Note: the PDK is modified. The flow below ran on ASAP7 with modified .lib files, in which the cells' delays, pin capacitances and power were randomly rescaled. The results are therefore not those of the original ASAP7. The other PDK files (.lef, .gds, wire RC) are unchanged.

<file path="config.mk">
export PLATFORM = asap7
export DESIGN_NAME = sniff_fifo
export DESIGN_NICKNAME = d
export VERILOG_FILES = /design/src/rtl/sniff_fifo.sv
export SDC_FILE = /design/constraint.sdc
export NUM_CORES = 1
export LEC_CHECK = 0
export ABC_AREA = 0
export BUFFER_PORTS_ARGS = -buffer_cell BUFx2_ASAP7_75t_R
export CAP_MARGIN = 20
export CORE_MARGIN = 0.75
export CORE_UTILIZATION = 31
export CORNER = WC
export CTS_BUF_LIST = BUFx4_ASAP7_75t_R
export CTS_CLUSTER_DIAMETER = 5
export CTS_CLUSTER_SIZE = 8
export DETAILED_ROUTE_END_ITERATION = 10
export PLACE_DENSITY = 0.54
export SETUP_SLACK_MARGIN = 40.0
export SYNTH_ARGS = -nofsm -noshare
export SYNTH_HDL_FRONTEND = slang
export SYNTH_SLANG_ARGS = --single-unit
export WC_NLDM_LIB_FILES = /design/modified/asap7sc7p5t_AO_RVT_SS_nldm_211120.lib /design/modified/asap7sc7p5t_INVBUF_RVT_SS_nldm_220122.lib /design/modified/asap7sc7p5t_OA_RVT_SS_nldm_211120.lib /design/modified/asap7sc7p5t_SIMPLE_RVT_SS_nldm_211120.lib /design/modified/asap7sc7p5t_SEQ_RVT_SS_nldm_220123.lib
</file>
<file path="constraint.sdc">
# times in ps, capacitances in fF
create_clock -name clk -period 430 [get_ports clk]
set_clock_uncertainty 10 [all_clocks]
set_input_delay 86 -clock clk [delete_from_list [all_inputs] [get_ports clk]]
set_output_delay 86 -clock clk [all_outputs]
set_load 2 [all_outputs]
</file>
<file path="src/rtl/sniff_fifo.sv">
// Synchronous FIFO, WIDTH x DEPTH (DEPTH power of two, >=2).
// Latency: push in cycle N is visible at head in N+1; pop is combinational on pop_req.
// Backpressure: push accepted when not full or when a pop frees a slot the same cycle.
// Ports: push/push_data/push_ok (write side), pop_req/valid/head (read side).
module sniff_fifo #(
  parameter int WIDTH = 32,
  parameter int DEPTH = 8
) (
  input  logic             clk,
  input  logic             rst,
  input  logic             push,
  input  logic [WIDTH-1:0] push_data,
  output logic             push_ok,
  input  logic             pop_req,
  output logic             valid,
  output logic [WIDTH-1:0] head
);
  localparam int AW = $clog2(DEPTH);

  logic [WIDTH-1:0] mem [DEPTH];
  logic [AW:0]      wr_ptr;
  logic [AW:0]      rd_ptr;
  logic [WIDTH-1:0] last_q;
  logic             empty;
  logic             full;
  logic             pop;

  // Extra pointer MSB distinguishes full from empty when the index bits match.
  assign empty   = (wr_ptr == rd_ptr);
  assign full    = (wr_ptr[AW] != rd_ptr[AW]) && (wr_ptr[AW-1:0] == rd_ptr[AW-1:0]);
  assign pop     = pop_req && !empty;
  assign push_ok = push && (!full || pop);
  assign valid   = !empty;
  // When empty the head keeps showing the last word that left the FIFO.
  assign head    = empty ? last_q : mem[rd_ptr[AW-1:0]];

  always_ff @(posedge clk or negedge rst) begin
    if (!rst) begin
      wr_ptr <= '0;
      rd_ptr <= '0;
      last_q <= '0;
      for (int i = 0; i < DEPTH; i++) mem[i] <= '0;
    end else begin
      if (push_ok) begin
        mem[wr_ptr[AW-1:0]] <= push_data;
        wr_ptr <= wr_ptr + 1'b1;
      end
      if (pop) begin
        last_q <= mem[rd_ptr[AW-1:0]];
        rd_ptr <= rd_ptr + 1'b1;
      end
    end
  end

endmodule

</file>
<file path="asap7_excerpts/config.mk">
# Excerpt of asap7/config.mk
# The design's config.mk overrides what is set with ?=.
export DONT_USE_CELLS          = *x1p*_ASAP7* *xp*_ASAP7*
export DONT_USE_CELLS          += SDF* ICG*
export IO_PLACER_H             ?= M4
export IO_PLACER_V             ?= M5
export MIN_ROUTING_LAYER       ?= M2
export MIN_CLK_ROUTING_LAYER   ?= M4
export MAX_ROUTING_LAYER       ?= M7
</file>
<file path="asap7_excerpts/tech.lef">
# Excerpt of asap7/lef/asap7_tech_1x_201209.lef
LAYER M1
  TYPE ROUTING ;
  DIRECTION VERTICAL ;
  PITCH 0.036 ;
  WIDTH 0.018 ;
END M1
LAYER M2
  TYPE ROUTING ;
  DIRECTION HORIZONTAL ;
  WIDTH 0.018 ;
  PITCH 0.045 0.036 ;
END M2
LAYER M3
  TYPE ROUTING ;
  DIRECTION VERTICAL ;
  PITCH 0.036 ;
  WIDTH 0.018 ;
END M3
LAYER M4
  TYPE ROUTING ;
  DIRECTION HORIZONTAL ;
  PITCH 0.048 ;
  WIDTH 0.024 ;
END M4
LAYER M5
  TYPE ROUTING ;
  DIRECTION VERTICAL ;
  PITCH 0.048 ;
  WIDTH 0.024 ;
END M5
LAYER M6
  TYPE ROUTING ;
  DIRECTION HORIZONTAL ;
  PITCH 0.064 ;
  WIDTH 0.032 ;
END M6
LAYER M7
  TYPE ROUTING ;
  DIRECTION VERTICAL ;
  PITCH 0.064 ;
  WIDTH 0.032 ;
  TYPE ROUTING ;
  DIRECTION VERTICAL ;
END M7
# Excerpt of asap7/lef/asap7sc7p5t_28_R_1x_220121a.lef
SITE asap7sc7p5t
  CLASS CORE ;
  SIZE 0.054 BY 0.270 ;
END asap7sc7p5t
</file>
<file path="asap7_excerpts/setRC.tcl">
# Excerpt of asap7/setRC.tcl
# Resistance in kohm and capacitance in fF, per um of wire. Final timing uses extracted values instead.
set_layer_rc -layer M2 -resistance 4.62311E-02 -capacitance 1.84542E-01
set_layer_rc -layer M3 -resistance 3.63251E-02 -capacitance 1.53955E-01
set_layer_rc -layer M4 -resistance 2.03083E-02 -capacitance 1.89434E-01
set_layer_rc -layer M5 -resistance 1.93005E-02 -capacitance 1.71593E-01
set_layer_rc -layer M6 -resistance 1.18619E-02 -capacitance 1.76146E-01
set_layer_rc -layer M7 -resistance 1.25311E-02 -capacitance 1.47030E-01
set_wire_rc -signal -resistance 3.23151E-02 -capacitance 1.73323E-01
set_wire_rc -clock -resistance 5.13971E-02 -capacitance 1.44549E-01
</file>
<file path="asap7_excerpts/modified/cells.lib">
/* modified .lib: these are not the original PDK's values */
/* Excerpt of the modified library that the flow read. It holds, for a selection of cell families,
   the type with the most instances after synthesis of run 1. Some cells of the worst setup path
   after synthesis of run 1 are included. Delay tables are given for some arcs of that path, cut to
   the rows and columns near its slews and loads. Of an arc's conditions, only those that set its
   delay on the path are kept. The other tables are samples, cut to their first index points. All
   files have the units and conditions of the first. Everything else is left out. */
/* /design/modified/asap7sc7p5t_AO_RVT_SS_nldm_211120.lib (modified) */
library (asap7sc7p5t_AO_RVT_SS_nldm_211120) {
  delay_model : table_lookup;
  capacitive_load_unit (1,ff);
  leakage_power_unit : "1pW";
  time_unit : "1ps";
  voltage_unit : "1V";
  nom_voltage : 0.63;
  lu_table_template (delay_template_7x7_x1) {
    variable_1 : input_net_transition;
    variable_2 : total_output_net_capacitance;
  }
  cell (AO31x2_ASAP7_75t_R) {
    area : 0.23328;
    leakage_power () {
      value : 1676.99;
    }
    pin (Y) {
      direction : output;
      function : "(A1 * A2 * A3) + (B)";
      timing () {
        related_pin : "A1";
        timing_sense : positive_unate;
        timing_type : combinational;
        cell_fall (delay_template_7x7_x1) {
          index_1 ("20, 40");
          index_2 ("1.44, 2.88");
          values ( \
            "20.7049, 23.7701", \
            "23.6327, 26.7324" \
          );
        }
      }
    }
    pin (A1) {
      direction : input;
      capacitance : 0.942862;
    }
    pin (A2) {
      direction : input;
      capacitance : 0.876034;
    }
    pin (A3) {
      direction : input;
      capacitance : 0.867451;
    }
    pin (B) {
      direction : input;
      capacitance : 0.790482;
    }
  }
}
/* /design/modified/asap7sc7p5t_INVBUF_RVT_SS_nldm_220122.lib (modified) */
library (asap7sc7p5t_INVBUF_RVT_SS_nldm_211120) {
  lu_table_template (delay_template_7x7_x1) {
    variable_1 : input_net_transition;
    variable_2 : total_output_net_capacitance;
  }
  cell (BUFx2_ASAP7_75t_R) {
    area : 0.0729;
    leakage_power () {
      value : 1112.68;
    }
    pin (Y) {
      direction : output;
      function : "A";
      timing () {
        related_pin : "A";
        timing_sense : positive_unate;
        timing_type : combinational;
        cell_fall (delay_template_7x7_x1) {
          index_1 ("10, 20, 40");
          index_2 ("2.88, 5.76, 11.52");
          values ( \
            "19.3654, 23.8746, 32.1261", \
            "21.436, 25.9391, 34.2052", \
            "25.4479, 29.9332, 38.1136" \
          );
        }
      }
    }
    pin (A) {
      direction : input;
      capacitance : 0.430525;
    }
  }
  cell (INVx1_ASAP7_75t_R) {
    area : 0.04374;
    leakage_power () {
      value : 275.792;
    }
    pin (Y) {
      direction : output;
      function : "!A";
      timing () {
        related_pin : "A";
        timing_sense : negative_unate;
        timing_type : combinational;
        cell_rise (delay_template_7x7_x1) {
          index_1 ("5, 10, 20");
          index_2 ("0.72, 1.44, 2.88");
          values ( \
            "8.34627, 12.2836, 20.0581", \
            "9.83262, 13.7971, 21.5805", \
            "12.7764, 16.8242, 24.6251" \
          );
        }
      }
    }
    pin (A) {
      direction : input;
      capacitance : 0.654006;
    }
  }
}
/* /design/modified/asap7sc7p5t_OA_RVT_SS_nldm_211120.lib (modified) */
library (asap7sc7p5t_OA_RVT_SS_nldm_211120) {
  lu_table_template (delay_template_7x7_x1) {
    variable_1 : input_net_transition;
    variable_2 : total_output_net_capacitance;
  }
  power_lut_template (power_template_7x7_x1) {
    variable_1 : input_transition_time;
    variable_2 : total_output_net_capacitance;
  }
  cell (OAI22x1_ASAP7_75t_R) {
    area : 0.1458;
    leakage_power () {
      value : 1228.66;
    }
    pin (Y) {
      direction : output;
      function : "(!A1 * !A2) + (!B1 * !B2)";
      timing () {
        related_pin : "A1";
        timing_sense : negative_unate;
        timing_type : combinational;
        cell_rise (delay_template_7x7_x1) {
          index_1 ("5, 10, 20");
          index_2 ("0.72, 1.44");
          values ( \
            "12.607, 16.5084", \
            "13.5839, 17.5277", \
            "15.5106, 19.4351" \
          );
        }
      }
      internal_power () {
        related_pin : "B2";
        when : "(!A1 * A2 * !B1)";
        rise_power (power_template_7x7_x1) {
          index_1 ("5, 10, 20");
          index_2 ("0.72, 1.44");
          values ( \
            "0.275646, 0.27652", \
            "0.272285, 0.272732", \
            "0.269475, 0.268523" \
          );
        }
      }
    }
    pin (A1) {
      direction : input;
      capacitance : 0.937054;
    }
    pin (A2) {
      direction : input;
      capacitance : 1.06855;
    }
    pin (B1) {
      direction : input;
      capacitance : 0.855165;
    }
    pin (B2) {
      direction : input;
      capacitance : 0.986546;
    }
  }
}
/* /design/modified/asap7sc7p5t_SIMPLE_RVT_SS_nldm_211120.lib (modified) */
library (asap7sc7p5t_SIMPLE_RVT_SS_nldm_211120) {
  lu_table_template (delay_template_7x7_x1) {
    variable_1 : input_net_transition;
    variable_2 : total_output_net_capacitance;
  }
  power_lut_template (power_template_7x7_x1) {
    variable_1 : input_transition_time;
    variable_2 : total_output_net_capacitance;
  }
  cell (AND4x1_ASAP7_75t_R) {
    area : 0.10206;
    leakage_power () {
      value : 691.7;
    }
    pin (Y) {
      direction : output;
      function : "(A * B * C * D)";
      timing () {
        related_pin : "A";
        timing_sense : positive_unate;
        timing_type : combinational;
        cell_rise (delay_template_7x7_x1) {
          index_1 ("5, 10, 20");
          index_2 ("0.72, 1.44");
          values ( \
            "23.9014, 27.8753", \
            "24.5349, 28.4946", \
            "25.9665, 29.9297" \
          );
        }
      }
    }
    pin (A) {
      direction : input;
      capacitance : 0.586245;
    }
    pin (B) {
      direction : input;
      capacitance : 0.541597;
    }
    pin (C) {
      direction : input;
      capacitance : 0.537748;
    }
    pin (D) {
      direction : input;
      capacitance : 0.55807;
    }
  }
  cell (NAND2x1_ASAP7_75t_R) {
    area : 0.08748;
    leakage_power () {
      value : 530.348;
    }
    pin (Y) {
      direction : output;
      function : "(!A) + (!B)";
      timing () {
        related_pin : "A";
        timing_sense : negative_unate;
        timing_type : combinational;
        cell_rise (delay_template_7x7_x1) {
          index_1 ("5, 10");
          index_2 ("0.72, 1.44");
          values ( \
            "13.1337, 17.2982", \
            "14.5763, 18.7766" \
          );
        }
      }
      internal_power () {
        related_pin : "B";
        rise_power (power_template_7x7_x1) {
          index_1 ("5, 10");
          index_2 ("0.72, 1.44");
          values ( \
            "0.170317, 0.175645", \
            "0.163323, 0.169993" \
          );
        }
      }
    }
    pin (A) {
      direction : input;
      capacitance : 0.934148;
    }
    pin (B) {
      direction : input;
      capacitance : 0.933688;
    }
  }
  cell (NOR2x1_ASAP7_75t_R) {
    area : 0.08748;
    leakage_power () {
      value : 662.74;
    }
    pin (Y) {
      direction : output;
      function : "(!A * !B)";
      timing () {
        related_pin : "A";
        timing_sense : negative_unate;
        timing_type : combinational;
        cell_rise (delay_template_7x7_x1) {
          index_1 ("5, 10, 20");
          index_2 ("0.72, 1.44");
          values ( \
            "13.2475, 17.6651", \
            "14.798, 19.2483", \
            "17.4821, 21.9657" \
          );
        }
      }
    }
    pin (A) {
      direction : input;
      capacitance : 0.883793;
    }
    pin (B) {
      direction : input;
      capacitance : 0.898315;
    }
  }
  cell (OR3x1_ASAP7_75t_R) {
    area : 0.08748;
    leakage_power () {
      value : 961.392;
    }
    pin (Y) {
      direction : output;
      function : "(A) + (B) + (C)";
    }
    pin (A) {
      direction : input;
      capacitance : 0.67549;
    }
    pin (B) {
      direction : input;
      capacitance : 0.628411;
    }
    pin (C) {
      direction : input;
      capacitance : 0.629052;
    }
  }
  cell (OR4x1_ASAP7_75t_R) {
    area : 0.10206;
    pin (Y) {
      direction : output;
      function : "(A) + (B) + (C) + (D)";
      timing () {
        related_pin : "B";
        timing_sense : positive_unate;
        timing_type : combinational;
        cell_fall (delay_template_7x7_x1) {
          index_1 ("5, 10, 20");
          index_2 ("0.72, 1.44, 2.88");
          values ( \
            "34.8356, 38.932, 45.5007", \
            "35.399, 39.5061, 46.0648", \
            "36.56, 40.6707, 47.2283" \
          );
        }
      }
    }
    pin (A) {
      direction : input;
      capacitance : 0.681405;
    }
    pin (B) {
      direction : input;
      capacitance : 0.627152;
    }
    pin (C) {
      direction : input;
      capacitance : 0.622199;
    }
    pin (D) {
      direction : input;
      capacitance : 0.645684;
    }
  }
  cell (TIEHIx1_ASAP7_75t_R) {
    area : 0.04374;
    leakage_power () {
      value : 0.609401;
    }
    pin (H) {
      direction : output;
      function : "1";
    }
  }
  cell (XNOR2x2_ASAP7_75t_R) {
    area : 0.16038;
    leakage_power () {
      value : 2000.78;
    }
    pin (Y) {
      direction : output;
      function : "(A * B) + (!A * !B)";
    }
    pin (A) {
      direction : input;
      capacitance : 0.938279;
    }
    pin (B) {
      direction : input;
      capacitance : 0.893143;
    }
  }
  cell (XOR2x2_ASAP7_75t_R) {
    area : 0.16038;
    pin (Y) {
      direction : output;
      function : "(A * !B) + (!A * B)";
      timing () {
        related_pin : "B";
        timing_sense : positive_unate;
        timing_type : combinational;
        when : "!A";
        cell_fall (delay_template_7x7_x1) {
          index_1 ("20, 40, 80, 160");
          index_2 ("1.44, 2.88");
          values ( \
            "38.5368, 43.4363", \
            "42.96, 47.8722", \
            "50.5831, 55.5848", \
            "61.4662, 66.8319" \
          );
        }
      }
    }
    pin (A) {
      direction : input;
      capacitance : 0.881145;
    }
    pin (B) {
      direction : input;
      capacitance : 0.937202;
    }
  }
}
/* /design/modified/asap7sc7p5t_SEQ_RVT_SS_nldm_220123.lib (modified) */
library (asap7sc7p5t_SEQ_RVT_SS_nldm_220123) {
  lu_table_template (delay_template_7x7) {
    variable_1 : input_net_transition;
    variable_2 : total_output_net_capacitance;
  }
  power_lut_template (passive_power_template_7x1) {
    variable_1 : input_transition_time;
  }
  cell (DFFASRHQNx1_ASAP7_75t_R) {
    area : 0.37908;
    leakage_power () {
      value : 2122.33;
    }
    pin (QN) {
      direction : output;
      function : "IQN";
      timing () {
        related_pin : "CLK";
        timing_sense : non_unate;
        timing_type : rising_edge;
        cell_fall (delay_template_7x7) {
          index_1 ("5, 10");
          index_2 ("2.88, 5.76, 11.52");
          values ( \
            "94.5435, 113.244, 142.97", \
            "96.2325, 114.92, 144.679" \
          );
        }
      }
    }
    pin (CLK) {
      direction : input;
      capacitance : 0.360205;
      internal_power () {
        when : "(!D * !RESETN * !SETN * !QN)";
        rise_power (passive_power_template_7x1) {
          index_1 ("5, 10, 20");
          values ( \
            "0.131606, 0.130632, 0.129088" \
          );
        }
      }
    }
    pin (D) {
      direction : input;
      capacitance : 0.438083;
    }
    pin (RESETN) {
      direction : input;
      capacitance : 0.584341;
    }
    pin (SETN) {
      direction : input;
      capacitance : 0.85192;
    }
    ff (IQN,IQNN) {
      clear : "!SETN";
      clocked_on : "CLK";
      next_state : "!D";
      preset : "!RESETN";
    }
  }
}
</file>
(results with the modified .lib)
Word level (Yosys, flattened, before mapping):

Cells that the tools add are included.

* latch bits: 0
* flip-flop bits (word level): 296
* logic and storage cells: 35
* RAM bits: 0
* memories: 0
* bits in read-only memories: 0
* output and inout bits: 34
* input bits: 36

* multipliers: 0
* eq/ne operators: 3
* reduce and logical (&&, ||, !) cells: 7
* muxes and demuxes: 7
* divide/modulo/power cells: 0
* shift-type cells: 0
* bitwise logic cells: 2
* $add $sub $neg: 2
* magnitude comparators: 3

Operators with widths (count)
* $bwmux 256: 1
* $mux 32: 4
* $bmux 32 s3: 1
* $demux 32 s3: 1
* $add 4x1->4 const B: 2
* $ge 4x4->1 const B: 2
* $not 3->4: 2
* $eq 4x4->1: 1
* $logic_and 1x1->1: 4
* $lt 4x1->1 const B: 1
* $eq 3x3->1: 1
* $logic_not 1->1: 2
* $logic_or 1x1->1: 1
* $ne 1x1->1: 1

Logic depth before layout (Yosys ltp):

Gate-level depths: netlist of run 1.

* depth after elaboration: 6
* depth in mapped cells: 8
* gate-level depth less buffers: 4

Worst setup path before layout of run 1:

Ideal clock, no wire load.

* kind: register to output
* start: reg rd_ptr[2]
* end: out head[10]
* data arrival time: 287.7 ps
* cell stages (with the launch flop): 7
* buffers on the path: 3
* required time: 334.0 ps
* setup slack: 46.3 ps
* cell sequence: DFFASRHQNx1 XOR2x2 OR4x1 BUFx2 BUFx2 BUFx2 AO31x2

* cells in the longest elaborated chain, start to end: 5
* elaborated cells between the ends (all ways): 6
* classes of those cells: 1 x eq/ne; 4 x mux; 1 x bitwise

Ends and longest elaborated chain
* start, declared: line 22 `logic [AW:0] rd_ptr;`
* start signal, assigned: line 50 `rd_ptr <= rd_ptr + 1'b1;`
* $not 3->4 (implied by the code): line 35 `assign head = empty ? last_q : mem[rd_ptr[AW-1:0]];`
* $bmux 32 s3: line 35
* $mux 32 (implied by the code) (2 in a row): line 35
* $mux 32 (*): line 35
* end, declared: line 16 `output logic [WIDTH-1:0] head`

Mark *: on every way between the ends. The rest lies on a longest branch, timed or not. The select of a mux whose other input is x is not followed.

Final worst setup path of run 1:

* start: reg rd_ptr[0]
* end: out head[16]

The elaborated chain is that of the path after synthesis.

Cells and area after synthesis of run 1, for the excerpt's cell types:

Cells by type
* DFFASRHQNx1: count 296, area of all instances 112.208 sq um
* NAND2x1: count 288, area of all instances 25.194 sq um
* BUFx2: count 168, area of all instances 12.247 sq um
* OAI22x1: count 160, area of all instances 23.328 sq um
* INVx1: count 136, area of all instances 5.949 sq um
* NOR2x1: count 101, area of all instances 8.835 sq um
* OR3x1: count 66, area of all instances 5.774 sq um
* AO31x2: count 64, area of all instances 14.930 sq um
* OR4x1: count 33, area of all instances 3.368 sq um
* XNOR2x2: count 9, area of all instances 1.443 sq um
* AND4x1: count 6, area of all instances 0.612 sq um
* XOR2x2: count 3, area of all instances 0.481 sq um
* TIEHIx1: count 1, area of all instances 0.044 sq um
* types not in the excerpt (18): count 308, area of all instances 38.127 sq um
* total: count 1639, area of all instances 252.540 sq um

Worst setup path after synthesis of run 1, arc by arc:

Ideal clock, no wire load.

* kind: register to output
* clock arrival at the launching flip-flop: 0.0 ps

Arcs
* DFFASRHQNx1: arc CLK to QN, edge in and out rise to fall, input slew 0.0 ps, load capacitance 3.25 fF, cell delay 95.2 ps, output arrival 95.2 ps
* XOR2x2: arc B to Y, edge in and out fall to fall, input slew 57.8 ps, load capacitance 1.83 fF, cell delay 47.7 ps, output arrival 143.0 ps
* OR4x1: arc B to Y, edge in and out fall to fall, input slew 18.9 ps, load capacitance 0.95 fF, cell delay 37.7 ps, output arrival 180.7 ps
* BUFx2: arc A to Y, edge in and out fall to fall, input slew 16.2 ps, load capacitance 4.60 fF, cell delay 23.3 ps, output arrival 204.0 ps
* BUFx2: arc A to Y, edge in and out fall to fall, input slew 17.1 ps, load capacitance 7.61 fF, cell delay 28.0 ps, output arrival 232.0 ps
* BUFx2: arc A to Y, edge in and out fall to fall, input slew 25.3 ps, load capacitance 9.43 fF, cell delay 32.3 ps, output arrival 264.3 ps
* AO31x2: arc A1 to Y, edge in and out fall to fall, input slew 30.3 ps, load capacitance 2.00 fF, cell delay 23.4 ps, output arrival 287.7 ps

* data arrival time: 287.7 ps
* required time: 334.0 ps
* setup slack: 46.3 ps

(results with the modified .lib)
==> results of run 1 <==
==> how the worst max path moves through the flow <==
stage	to	slack [ps]	start	cells after the start
detailed placement	head[21]	31	rd_ptr[3]	7
CTS	head[23]	-30	rd_ptr[0]	8
floorplan	head[10]	46	rd_ptr[2]	6
global route	head[16]	-47	rd_ptr[0]	8
global placement	head[21]	33	rd_ptr[3]	7
finish	head[16]	-32	rd_ptr[0]	8
==> per-stage QoR <==
| step | cell area, sq um | worst slack, ps |
|---|---|---|
| 4_1_cts | 291 | -29.9 |
| 5_1_grt | 296 | -47.3 |
| 3_5_place_dp | 271 | 31.3 |
| 6_report | 296 | -32.0 |
| 3_3_place_gp | 271 | 33.2 |
| 2_1_floorplan | 265 | 46.3 |
==> power breakdown <==
part	internal, mW	switching, mW	leakage [nW]
clock network	0.237	0.233	70.6
logic	1.33	1.15	1050
registers	0.690	0.261	373
==> metal layers <==
| metal | track usage, % | vias to the layer above | wire (um) |
|---|---|---|---|
| M1 | - | 6192 | - |
| M2 | 21.7 | 10900 | 2680 |
| M3 | 19.2 | 1104 | 3580 |
| M4 | 2.46 | 133 | 650 |
| M5 | 1.53 | 0 | 151 |
| M6 | 0 | 0 | 0 |
| M7 | 0 | - | 0 |
==> cell families after synthesis <==
logic type	Yosys count	synth area share [%]
and+or+nand+nor	513	18.3
other	1	0.0173
AOI/OAI and AO/OA	485	27.4
DFF	296	44.4
xor gates and xnor gates	14	0.901
buffers and inverters	330	8.96
==> sequential cells by signal (all words and copies together) (netlist names) <==
signal and flops:
last_q 32, mem 256, rd_ptr 4, wr_ptr 4
==> cell usage after synthesis (2+ instances only) <==
cell,number
AND2x2,5
XNOR2x2,9
AND4x1,6
OAI22x1,160
AND5x2,3
BUFx12f,9
BUFx4f,2
BUFx6f,9
OR4x1,33
BUFx3,6
NAND2x1,288
DFFASRHQNx1,296
OR3x1,66
AO31x2,64
AO22x1,64
AOI21x1,32
AND3x1,6
XOR2x2,3
OA211x2,130
NOR2x1,101
INVx1,136
BUFx2,168
OA21x2,34
NAND3x1,2
==> layout make-up <==
class,count,area [sq um]
multi-input combinational,1012,121
clock inverter,33,1.84
fill,3873,512
tap,263,7.67
timing repair buffer,240,27.9
clock buffer,64,6.53
sequential,296,112
tie,296,12.9
inverter,136,6.04
==> what timing repair did <==
| item | 4_1_cts | 5_1_grt |
|---|---|---|
| setup buffers | 44 | 23 |
| endpoints found under the setup margin | 121 | 133 |
| gates cloned | 4 | 4 |
| hold buffers | 1 | 1 |
| hold endpoints to repair | 1 | 20 |
| pin swaps | 34 | 46 |
| gates resized for setup | 151 | 51 |
==> worst max-delay path, delay by kind of cell (launching register included) <==
family          cells  cell delay [ps]
simple gates        2               53
buf+inv             4               67
flops               1               70
compound gates      2               69
==> impl_metrics.csv, run 1 <==
group,metric,value,unit
run_status,outcome,"finished, violations left",
run_status,violations,"negative setup slack",
finish,layout-drive-gt1-share,30.3,%
clock_network,clk_pin_slew,16,ps
worst_setup_path,reg2reg_slack,39,ps
worst_setup_path,path_class,"flip-flop to output port",
synthesis,async_flop_share,100,%
timing,finalWorstSetupSlack,-32.0,ps
synthesis,synth_area_per_cell,0.154,sq um
synthesis,syn_inst,1639,
clock_network,cts_tree,"built",
timing,worst_pin_slew,178,ps
clock_network,cts_root_buffer,"BUFx4",
timing,fin_setup_tns,-713,ps
route,vias,18300,
finish,final_cells,2340,
finish,final_util,36.6,%
finish,synthToLayoutAreaGrowth,17.2,%
worst_setup_path,crit_fanout,49,
power_and_ir_drop,power.leakage,1490,nW
worst_setup_path,rr_endpoint,"mem[20]",
floorplanning,die-area,902,sq um
timing,finalHoldViolCount,0,
timing,fin_hold_ws,12.4,ps
synthesis,ys_seq_elements,296,
clock_network,clock_latency,80,ps
clock_network,cts.sinks,296,
global_routing,grt_pass1_vias,16200,
clock_network,clockBufferDepth,3,
synthesis,ys_warn_count,1,
timing,slew_violations,0,
synthesis,yosysUniqueCellTypes,31,
synthesis,syn-cell-area,253,sq um
finish,antenna_cells,0,
floorplanning,initial_core_util,31.2,%
power_and_ir_drop,totalPowerFinal,3.90,mW
worst_setup_path,end_kind,"output port",
route,wl_per_cell,3.02,um
hold_path,hold_path_class,"input port to async pin",
finish,most-common-layout-cells,"DFFASRHQNx1 (296), TIEHIx1 (296), NAND2x1 (265), OAI22x1 (160), INVx1 (147)",
worst_setup_path,crit_path_max_incr_delay,70,ps
placement,numPortBuffers,69,
placement,dp_cells,2165,
route,via_per_inst,7.83,
synthesis,synthFlopType,"DFFASRHQNx1",
route,wl,7060,um
worst_setup_path,crit_slowest_cell,"DFFASRHQNx1",
timing,relSlewSlack,44.4,%
floorplanning,fp.dieH,30.0,um
worst_setup_path,arrival,366,ps
floorplanning,ios,70,
floorplanning,rows,105,
finish,fin_nets,2073,
timing,rsz0062_at_grt,"yes",
floorplanning,coreArea,808,sq um
route,drt-initial-drc-count,423,
timing,fmax,2.16,GHz
timing,setup_viol,32,
worst_setup_path,r2r-start,"rd_ptr[0]",
global_routing,grt.total_usage,9.24,%
worst_setup_path,critPathLaunchType,"flip-flop",
route,remaining_drc_errors,0,
synthesis,yosys-top-cells-area,"DFFASRHQNx1 (44%), NAND2x1 (10%), OAI22x1 (9.2%)",
global_routing,grt_pass1_wl,10200,um
power_and_ir_drop,p_per_area,13200,nW/um^2
clock_network,cts_inserted_buffers,55,
placement,place.gp.congestion,0.542,
global_routing,overflow,0,
worst_setup_path,path_cells,"BUFx3 -> BUFx12f -> BUFx16f -> NAND2x2 -> OA211x2 -> OR3x1 -> AO31x2 -> BUFx6f",
clock_network,htree_levels,2,
timing,period_minus_slack,462,ps
synthesis,netlist.area_leader.share,44.4,%
flow_run,cap_violations,0,
synthesis,ys_seq_area_share,44.4,%
worst_setup_path,reg2regPathDepth,9,
power_and_ir_drop,vdd_drop_max,4.64,mV
placement,place_hpwl,4270,um
floorplanning,die_x,30.0,um
timing,min_period_over_period,107,%
worst_setup_path,required,334,ps
synthesis,synth_top_area_cell,"DFFASRHQNx1",
global_routing,grt_max_degree,98,
route,detail-route-antenna-nets,0,
route,first_pass_iters,4,
No activity file was read; power rests on OpenSTA's default activity.
==> run 2: changes to the inputs <==
--- a/config.mk
+++ b/config.mk
@@ -5,7 +5,6 @@
 export SDC_FILE = /design/constraint.sdc
 export NUM_CORES = 1
 export LEC_CHECK = 0
-export ABC_AREA = 0
 export BUFFER_PORTS_ARGS = -buffer_cell BUFx2_ASAP7_75t_R
 export CAP_MARGIN = 20
 export CORE_MARGIN = 0.75
==> constraint.sdc (replaced) <==
# times in ps, capacitances in fF
create_clock -name clk -period 590 [get_ports clk]
set_clock_uncertainty 10 [all_clocks]
set_input_delay 118 -clock clk [delete_from_list [all_inputs] [get_ports clk]]
set_output_delay 118 -clock clk [all_outputs]
set_load 2 [all_outputs]
(results with the modified .lib)
==> run 2 against run 1 <==
Net effect:
- the run now ends clean
- flip-flop and latch count is the same
- clock power decreased by 30%
- largest power group unchanged
- global-route usage shrank 0.26 points
- highest routed layer unchanged
- via count down 3.4%
- wire length is 4.1% lower
- critical path depth unchanged
==> impl_metrics.csv, run 2 (synthesized netlist as in run 1, its figures left out) <==
group,metric,value,unit
run_status,outcome,"finished, final reports clean",
clock_network,clockBufferDepth,3,
worst_setup_path,path_class,"flip-flop to output port",
finish,nFillCells,3755,
placement,dp_slack,103,ps
clock_network,cts_root_buffer,"BUFx4",
placement,place.gp.congestion,0.541,
finish,final_area,277,sq um
floorplanning,coreArea,808,sq um
finish,multiInputGateArea,118,sq um
timing,rsz0062_at_grt,"yes",
clock_network,clock_latency,82,ps
global_routing,overflow,0,
finish,layout-drive-gt1-share,24.0,%
route,remaining_drc_errors,0,
finish,final_cells,2216,
route,via_per_inst,7.99,
worst_setup_path,r2r-start,"wr_ptr[2]",
global_routing,grt.total_usage,8.98,%
timing,period_minus_slack,540,ps
power_and_ir_drop,p_per_area,8960,nW/um^2
placement,dp_cells,2125,
worst_setup_path,path_cells,"BUFx6f -> XOR2x2 -> OR4x2 -> BUFx6f -> BUFx6f -> NOR2x1 -> AO31x2 -> BUFx2",
route,wl_per_cell,3.05,um
worst_setup_path,reg2regPathDepth,6,
finish,top_register,"mem",
floorplanning,initial_core_util,31.2,%
power_and_ir_drop,power.leakage,1240,nW
power_and_ir_drop,power_frac_clock,13.3,%
floorplanning,ios,70,
global_routing,grt_max_degree,128,
worst_setup_path,crit_path_max_incr_delay,86,ps
clock_network,htree_levels,2,
worst_setup_path,reg2reg_slack,140,ps
global_routing,grt_pass1_wl,9900,um
route,drt-initial-drc-count,365,
finish,most-common-layout-cells,"DFFASRHQNx1 (296), TIEHIx1 (296), NAND2x1 (288), OAI22x1 (160), INVx1 (143)",
clock_network,clk_pin_slew,15,ps
clock_network,cts_tree,"built",
route,detail-route-antenna-nets,0,
timing,setup_viol,0,
worst_setup_path,crit_top_cell,"BUFx6f",
timing,slew_violations,0,
power_and_ir_drop,seqPwrFrac,27.4,%
route,wl,6770,um
finish,seqCellArea,112,sq um
power_and_ir_drop,p_switching,1.11,mW
finish,fin_nets,1956,
placement,placed_cell_area,267,sq um
power_and_ir_drop,totalPowerFinal,2.48,mW
power_and_ir_drop,swShare,44.9,%
timing,finalWorstSetupSlack,49.6,ps
power_and_ir_drop,vdd_drop_max,2.85,mV
floorplanning,die_x,30.0,um
worst_setup_path,crit_fanout,31,
timing,min_period_over_period,91.6,%
clock_network,cts_inserted_buffers,52,
clock_network,ctsHoldBuffers,0,
worst_setup_path,required,462,ps
worst_setup_path,end_kind,"output port",
global_routing,grt_pass1_vias,15600,
finish,top_regs,"mem (256), last_q (32)",
finish,synthToLayoutAreaGrowth,9.63,%
placement,place_hpwl,4080,um
worst_setup_path,arrival,412,ps
timing,relSlewSlack,20.1,%
clock_network,cts.sinks,296,
timing,fmax,1.85,GHz
floorplanning,fp.dieH,30.0,um
worst_setup_path,critPathLaunchType,"flip-flop",
power_and_ir_drop,combPwrFrac,59.3,%
floorplanning,rows,105,
power_and_ir_drop,p_int,1.37,mW
placement,numPortBuffers,69,
timing,worst_pin_slew,256,ps
flow_run,cap_violations,0,
hold_path,hold_path_class,"input port to async pin",
worst_setup_path,crit_slowest_cell,"DFFASRHQNx1",
route,first_pass_iters,4,
route,vias,17700,
finish,largest_register_ffs,256,
finish,antenna_cells,0,
timing,fin_setup_tns,0,ps
timing,finalHoldViolCount,0,
worst_setup_path,rr_endpoint,"mem[92]",
floorplanning,die-area,902,sq um
## run 2: changes by cell type in the layout (fill, tap and decap cells not counted), moves of 3 or more
cell | previous run | this run
BUFx10 | 4 | 0
BUFx12f | 15 | 0
BUFx16f | 3 | 0
BUFx2 | 40 | 68
BUFx3 | 117 | 31
BUFx4f | 5 | 1
BUFx6f | 53 | 24
INVx1 | 147 | 143
INVx2 | 16 | 13
NAND2x1 | 265 | 288
NAND2x2 | 23 | 0
NOR2x1 | 70 | 89
NOR2x2 | 31 | 12
## run 2: worst max-delay path, delay by kind of cell, from the launching register on
family                 cells  cell delay (ps)
flip-flops                 1               86
buffers and inverters      4               81
AND/OR/NAND/NOR            2               79
XOR/XNOR                   1               41
AO/OA/AOI/OAI              1               26
## run 2: worst max-delay path by stage
stage	depth (start not counted)	to	slack, ps	from
2_1_floorplan	6	head[10]	174	rd_ptr[2]
3_3_place_gp	7	head[11]	108	rd_ptr[2]
3_5_place_dp	7	head[14]	103	rd_ptr[2]
4_1_cts	7	head[19]	47	rd_ptr[2]
5_1_grt	8	head[23]	36	rd_ptr[2]
6_report	8	head[23]	50	rd_ptr[2]
## run 2: area by class of cell
type / instances / area share [%]
clock buffers: 62 / 2.29
inverters: 136 / 2.16
well taps: 263 / 2.77
clock inverters: 25 / 0.527
multi-input cells: 1012 / 42.8
repair buffers: 126 / 4.30
flip-flops and latches: 296 / 40.5
tie cells: 296 / 4.68
## run 2: through the flow
stage / utilization (%) / hold WS [ps]
after CTS: 34.1 / 43.7
after detailed placement: 33.1 / 62.4
final: 34.3 / 22.9
after floorplan: - / 59.1
after global placement: 33.1 / 61.8
after global routing: 34.3 / 15.0
## run 2: power by group through the flow
stage          clock network, mW  logic [mW]  registers [mW]
3_5_place_dp                   0        1.45           0.681
5_1_grt                    0.354        1.54           0.696
6_report                   0.330        1.47           0.681
4_1_cts                    0.334        1.46           0.678
3_3_place_gp                   0        1.44           0.678
2_1_floorplan                  0        1.22           0.659
## run 2: repair_timing
item,CTS,global route
gates resized for setup,5,19
setup buffers,1,2
endpoints found under the setup margin,29,25
pin swaps,0,3
## run 2: routing by layer
metal	vias up	routed length [um]	global-route usage, %	part of all wire, %
M7	-	0	0	0
M3	1163	3350	18.4	49
M1	5952	-	-	-
M4	124	686	2.34	10
M2	10500	2590	21.4	38
M5	0	140	1.52	2.1
M6	0	0	0	0
==> run 3: changes to the inputs <==
--- a/config.mk
+++ b/config.mk
@@ -5,6 +5,7 @@
 export SDC_FILE = /design/constraint.sdc
 export NUM_CORES = 1
 export LEC_CHECK = 0
+export ABC_AREA = 1
 export BUFFER_PORTS_ARGS = -buffer_cell BUFx2_ASAP7_75t_R
 export CAP_MARGIN = 20
 export CORE_MARGIN = 0.75
@@ -16,6 +17,7 @@
 export DETAILED_ROUTE_END_ITERATION = 10
 export PLACE_DENSITY = 0.54
 export SETUP_SLACK_MARGIN = 40.0
+export SLEW_MARGIN = 40
 export SYNTH_ARGS = -nofsm -noshare
 export SYNTH_HDL_FRONTEND = slang
 export SYNTH_SLANG_ARGS = --single-unit
(results with the modified .lib)
==> run 3 against run 2 <==
Net effect:
- final area down 2.4%
- largest cell class is now registers
- global-route usage decreased by 0.25 points
- critical path type unchanged
- sequential power shrank 10%
- register-to-register slack got worse by 22 ps
- fmax up 1.9%
- count of clock-buffer cells in the layout down 4
- flip-flop and latch count unchanged
- worst hold slack better by 0.68 ps
- worst setup slack better by 9.8 ps
- synthesized area shrank 3.6%
- clock power is 7.3% lower
- wire length fell by 7.8%
==> impl_metrics.csv, run 3 <==
group,metric,value,unit
run_status,outcome,"finished, final reports clean",
clock_network,clockBufferDepth,3,
timing,fin_setup_tns,0,ps
worst_setup_path,path_class,"flip-flop to output port",
timing,finalHoldViolCount,0,
floorplanning,fp.dieH,29.5,um
synthesis,ys_seq_area_share,46.1,%
synthesis,async_flop_share,100,%
timing,fmax,1.88,GHz
timing,period_minus_slack,531,ps
finish,top_regs,"mem (256), last_q (32)",
finish,nFillCells,3725,
route,detail-route-antenna-nets,0,
timing,setup_viol,0,
worst_setup_path,path_buf_inv,4,
worst_setup_path,reg2regPathDepth,9,
timing,worst_pin_slew,182,ps
synthesis,syn-cell-area,244,sq um
finish,layout_commonest_cell,"AOI21x1",
route,via_per_inst,7.55,
finish,most-common-layout-cells,"AOI21x1 (581), INVx1 (304), DFFASRHQNx1 (296), TIEHIx1 (296), OA21x2 (128)",
floorplanning,coreArea,778,sq um
worst_setup_path,cp-endpoint,"head[29]",
timing,rsz0062_at_grt,"yes",
synthesis,syn_inst,1676,
worst_setup_path,reg2reg_slack,118,ps
synthesis,yosys-top-cells-area,"DFFASRHQNx1 (46%), AOI21x1 (28%), INVx1 (5.4%)",
route,first_pass_iters,4,
route,drt-initial-drc-count,308,
synthesis,synth_top_area_cell,"DFFASRHQNx1",
timing,min_period_over_period,89.9,%
finish,layout-drive-gt1-share,19.0,%
finish,fin_nets,2030,
global_routing,grt_max_degree,65,
route,wl,6240,um
worst_setup_path,critical_path_depth,9,
worst_setup_path,critPathLaunchType,"flip-flop",
clock_network,clk_pin_slew,15,ps
synthesis,netlist.area_leader.share,46.1,%
worst_setup_path,crit_slowest_cell,"DFFASRHQNx1",
worst_setup_path,rr_endpoint,"mem[0]",
worst_setup_path,required,462,ps
worst_setup_path,crit_top_cell,"OA21x2",
synthesis,ys_warn_count,1,
global_routing,grt_pass1_wl,9330,um
worst_setup_path,crit_fanout,64,
synthesis,yosysUniqueCellTypes,23,
clock_network,htree_levels,2,
global_routing,overflow,0,
synthesis,netlist_top_cells_count,"AOI21x1 (581), INVx1 (299), DFFASRHQNx1 (296), OA21x2 (128), BUFx2 (108)",
clock_network,cts.sinks,296,
global_routing,grt.total_usage,8.73,%
finish,largest_register_ffs,256,
synthesis,synth.most_common_cell,"AOI21x1",
timing,slew_violations,0,
clock_network,ctsHoldBuffers,0,
floorplanning,initial_core_util,31.3,%
floorplanning,die-area,872,sq um
route,wl_per_cell,2.74,um
synthesis,ys_seq_elements,296,
flow_run,cap_violations,0,
worst_setup_path,path_delay_family,"buffers and inverters",
worst_setup_path,end_kind,"output port",
global_routing,grt_pass1_vias,15100,
finish,antenna_cells,0,
power_and_ir_drop,power.leakage,1150,nW
floorplanning,die_x,29.5,um
power_and_ir_drop,p_per_area,9010,nW/um^2
clock_network,cts_tree,"built",
floorplanning,ios,70,
worst_setup_path,r2r-start,"wr_ptr[1]",
placement,dp_slack,103,ps
clock_network,cts_root_buffer,"BUFx4",
finish,synthToLayoutAreaGrowth,11.0,%
clock_network,cts_inserted_buffers,49,
floorplanning,rows,103,
finish,top_register,"mem",
placement,numPortBuffers,69,
route,vias,17200,
placement,place.gp.congestion,0.540,
worst_setup_path,crit_path_max_incr_delay,84,ps
synthesis,synthFlopType,"DFFASRHQNx1",
clock_network,clock_latency,78,ps
worst_setup_path,path_cells,"BUFx8 -> INVx2 -> BUFx6f -> OA21x2 -> OA21x2 -> OAI21x1 -> AND2x2 -> AOI21x1 -> BUFx2",
power_and_ir_drop,vdd_drop_max,3.20,mV
hold_path,hold_path_class,"input port to async pin",
worst_setup_path,cp-startpoint,"rd_ptr[0]",
timing,relSlewSlack,43.3,%
synthesis,synth_area_per_cell,0.145,sq um
route,remaining_drc_errors,0,
timing,finalWorstSetupSlack,59.5,ps
placement,place_hpwl,3780,um
worst_setup_path,arrival,403,ps
[run 3: changes by cell type after synthesis, sizes merged, moves of 66 or more]
cell | before | now
NAND2 | 288 | 8
OA211 | 130 | 0
AOI21 | 32 | 581
OA21 | 34 | 128
NOR2 | 101 | 2
OAI22 | 160 | 25
OR3 | 66 | 0
INV | 136 | 299
[run 3: cell families (layout without fill, tap and decap cells)]
kind of cell	count (synthesis)	in the layout	synth area share, %
AO/OA/AOI/OAI	817	817	39.4
buffers and inverters	447	495	10.2
XOR/XNOR	5	5	0.329
flip-flops	296	296	46.1
other	1	296	0.0180
AND/OR/NAND/NOR	110	110	4.01
[run 3: through the flow]
stage / instance area [sq um] / total power, mW / instances / utilization [%] / hold WS [ps]
floorplan: 256 / 1.87 / 1971 / - / 65.1
global placement: 262 / 2.12 / 2195 / 33.7 / 66.6
detailed placement: 263 / 2.13 / 2196 / 33.8 / 67.1
CTS: 270 / 2.45 / 2273 / 34.7 / 17.8
global route: 270 / 2.56 / 2277 / 34.7 / 13.3
finish: 270 / 2.43 / 2277 / 34.7 / 23.5
[run 3: cell type report]
| class | instances | area, sq um | area share, % |
|---|---|---|---|
| clock inverter | 18 | 0.991 | 0.367 |
| sequential | 296 | 112 | 41.5 |
| tie | 296 | 12.9 | 4.79 |
| tap | 258 | 7.52 | 2.78 |
| inverter | 299 | 13.1 | 4.86 |
| multi-input combinational | 932 | 106 | 39.4 |
| clock buffer | 58 | 5.92 | 2.19 |
| timing repair buffer | 120 | 11.0 | 4.07 |
[run 3: worst min-delay path by stage]
stage,endpoint
6_report,mem[185]
3_5_place_dp,mem[166]
5_1_grt,mem[185]
4_1_cts,mem[185]
3_3_place_gp,mem[36]
2_1_floorplan,mem[166]
[run 3: what timing repair did]
action | CTS | global route
gates resized for setup | 2 | 1
setup endpoints to repair | 31 | 23
setup buffers | 1 | 4
pin swaps | 0 | 0
cloned | 0 | 0
[run 3: metal layers]
layer	track usage (%)	routed length, um	vias to the layer above
M1	-	-	5944
M2	21.7	2510	10200
M3	17.4	3050	956
M4	2.00	552	122
M5	1.51	133	0
M6	0	0	0
M7	0	0	-
[run 3: power by group]
group	switching, mW	leakage [nW]	internal [mW]	total [mW]
Sequential	0.0822	410	0.531	0.613
Combinational	0.905	678	0.609	1.52
Clock	0.152	60.9	0.153	0.306
Total	1.14	1150	1.29	2.43
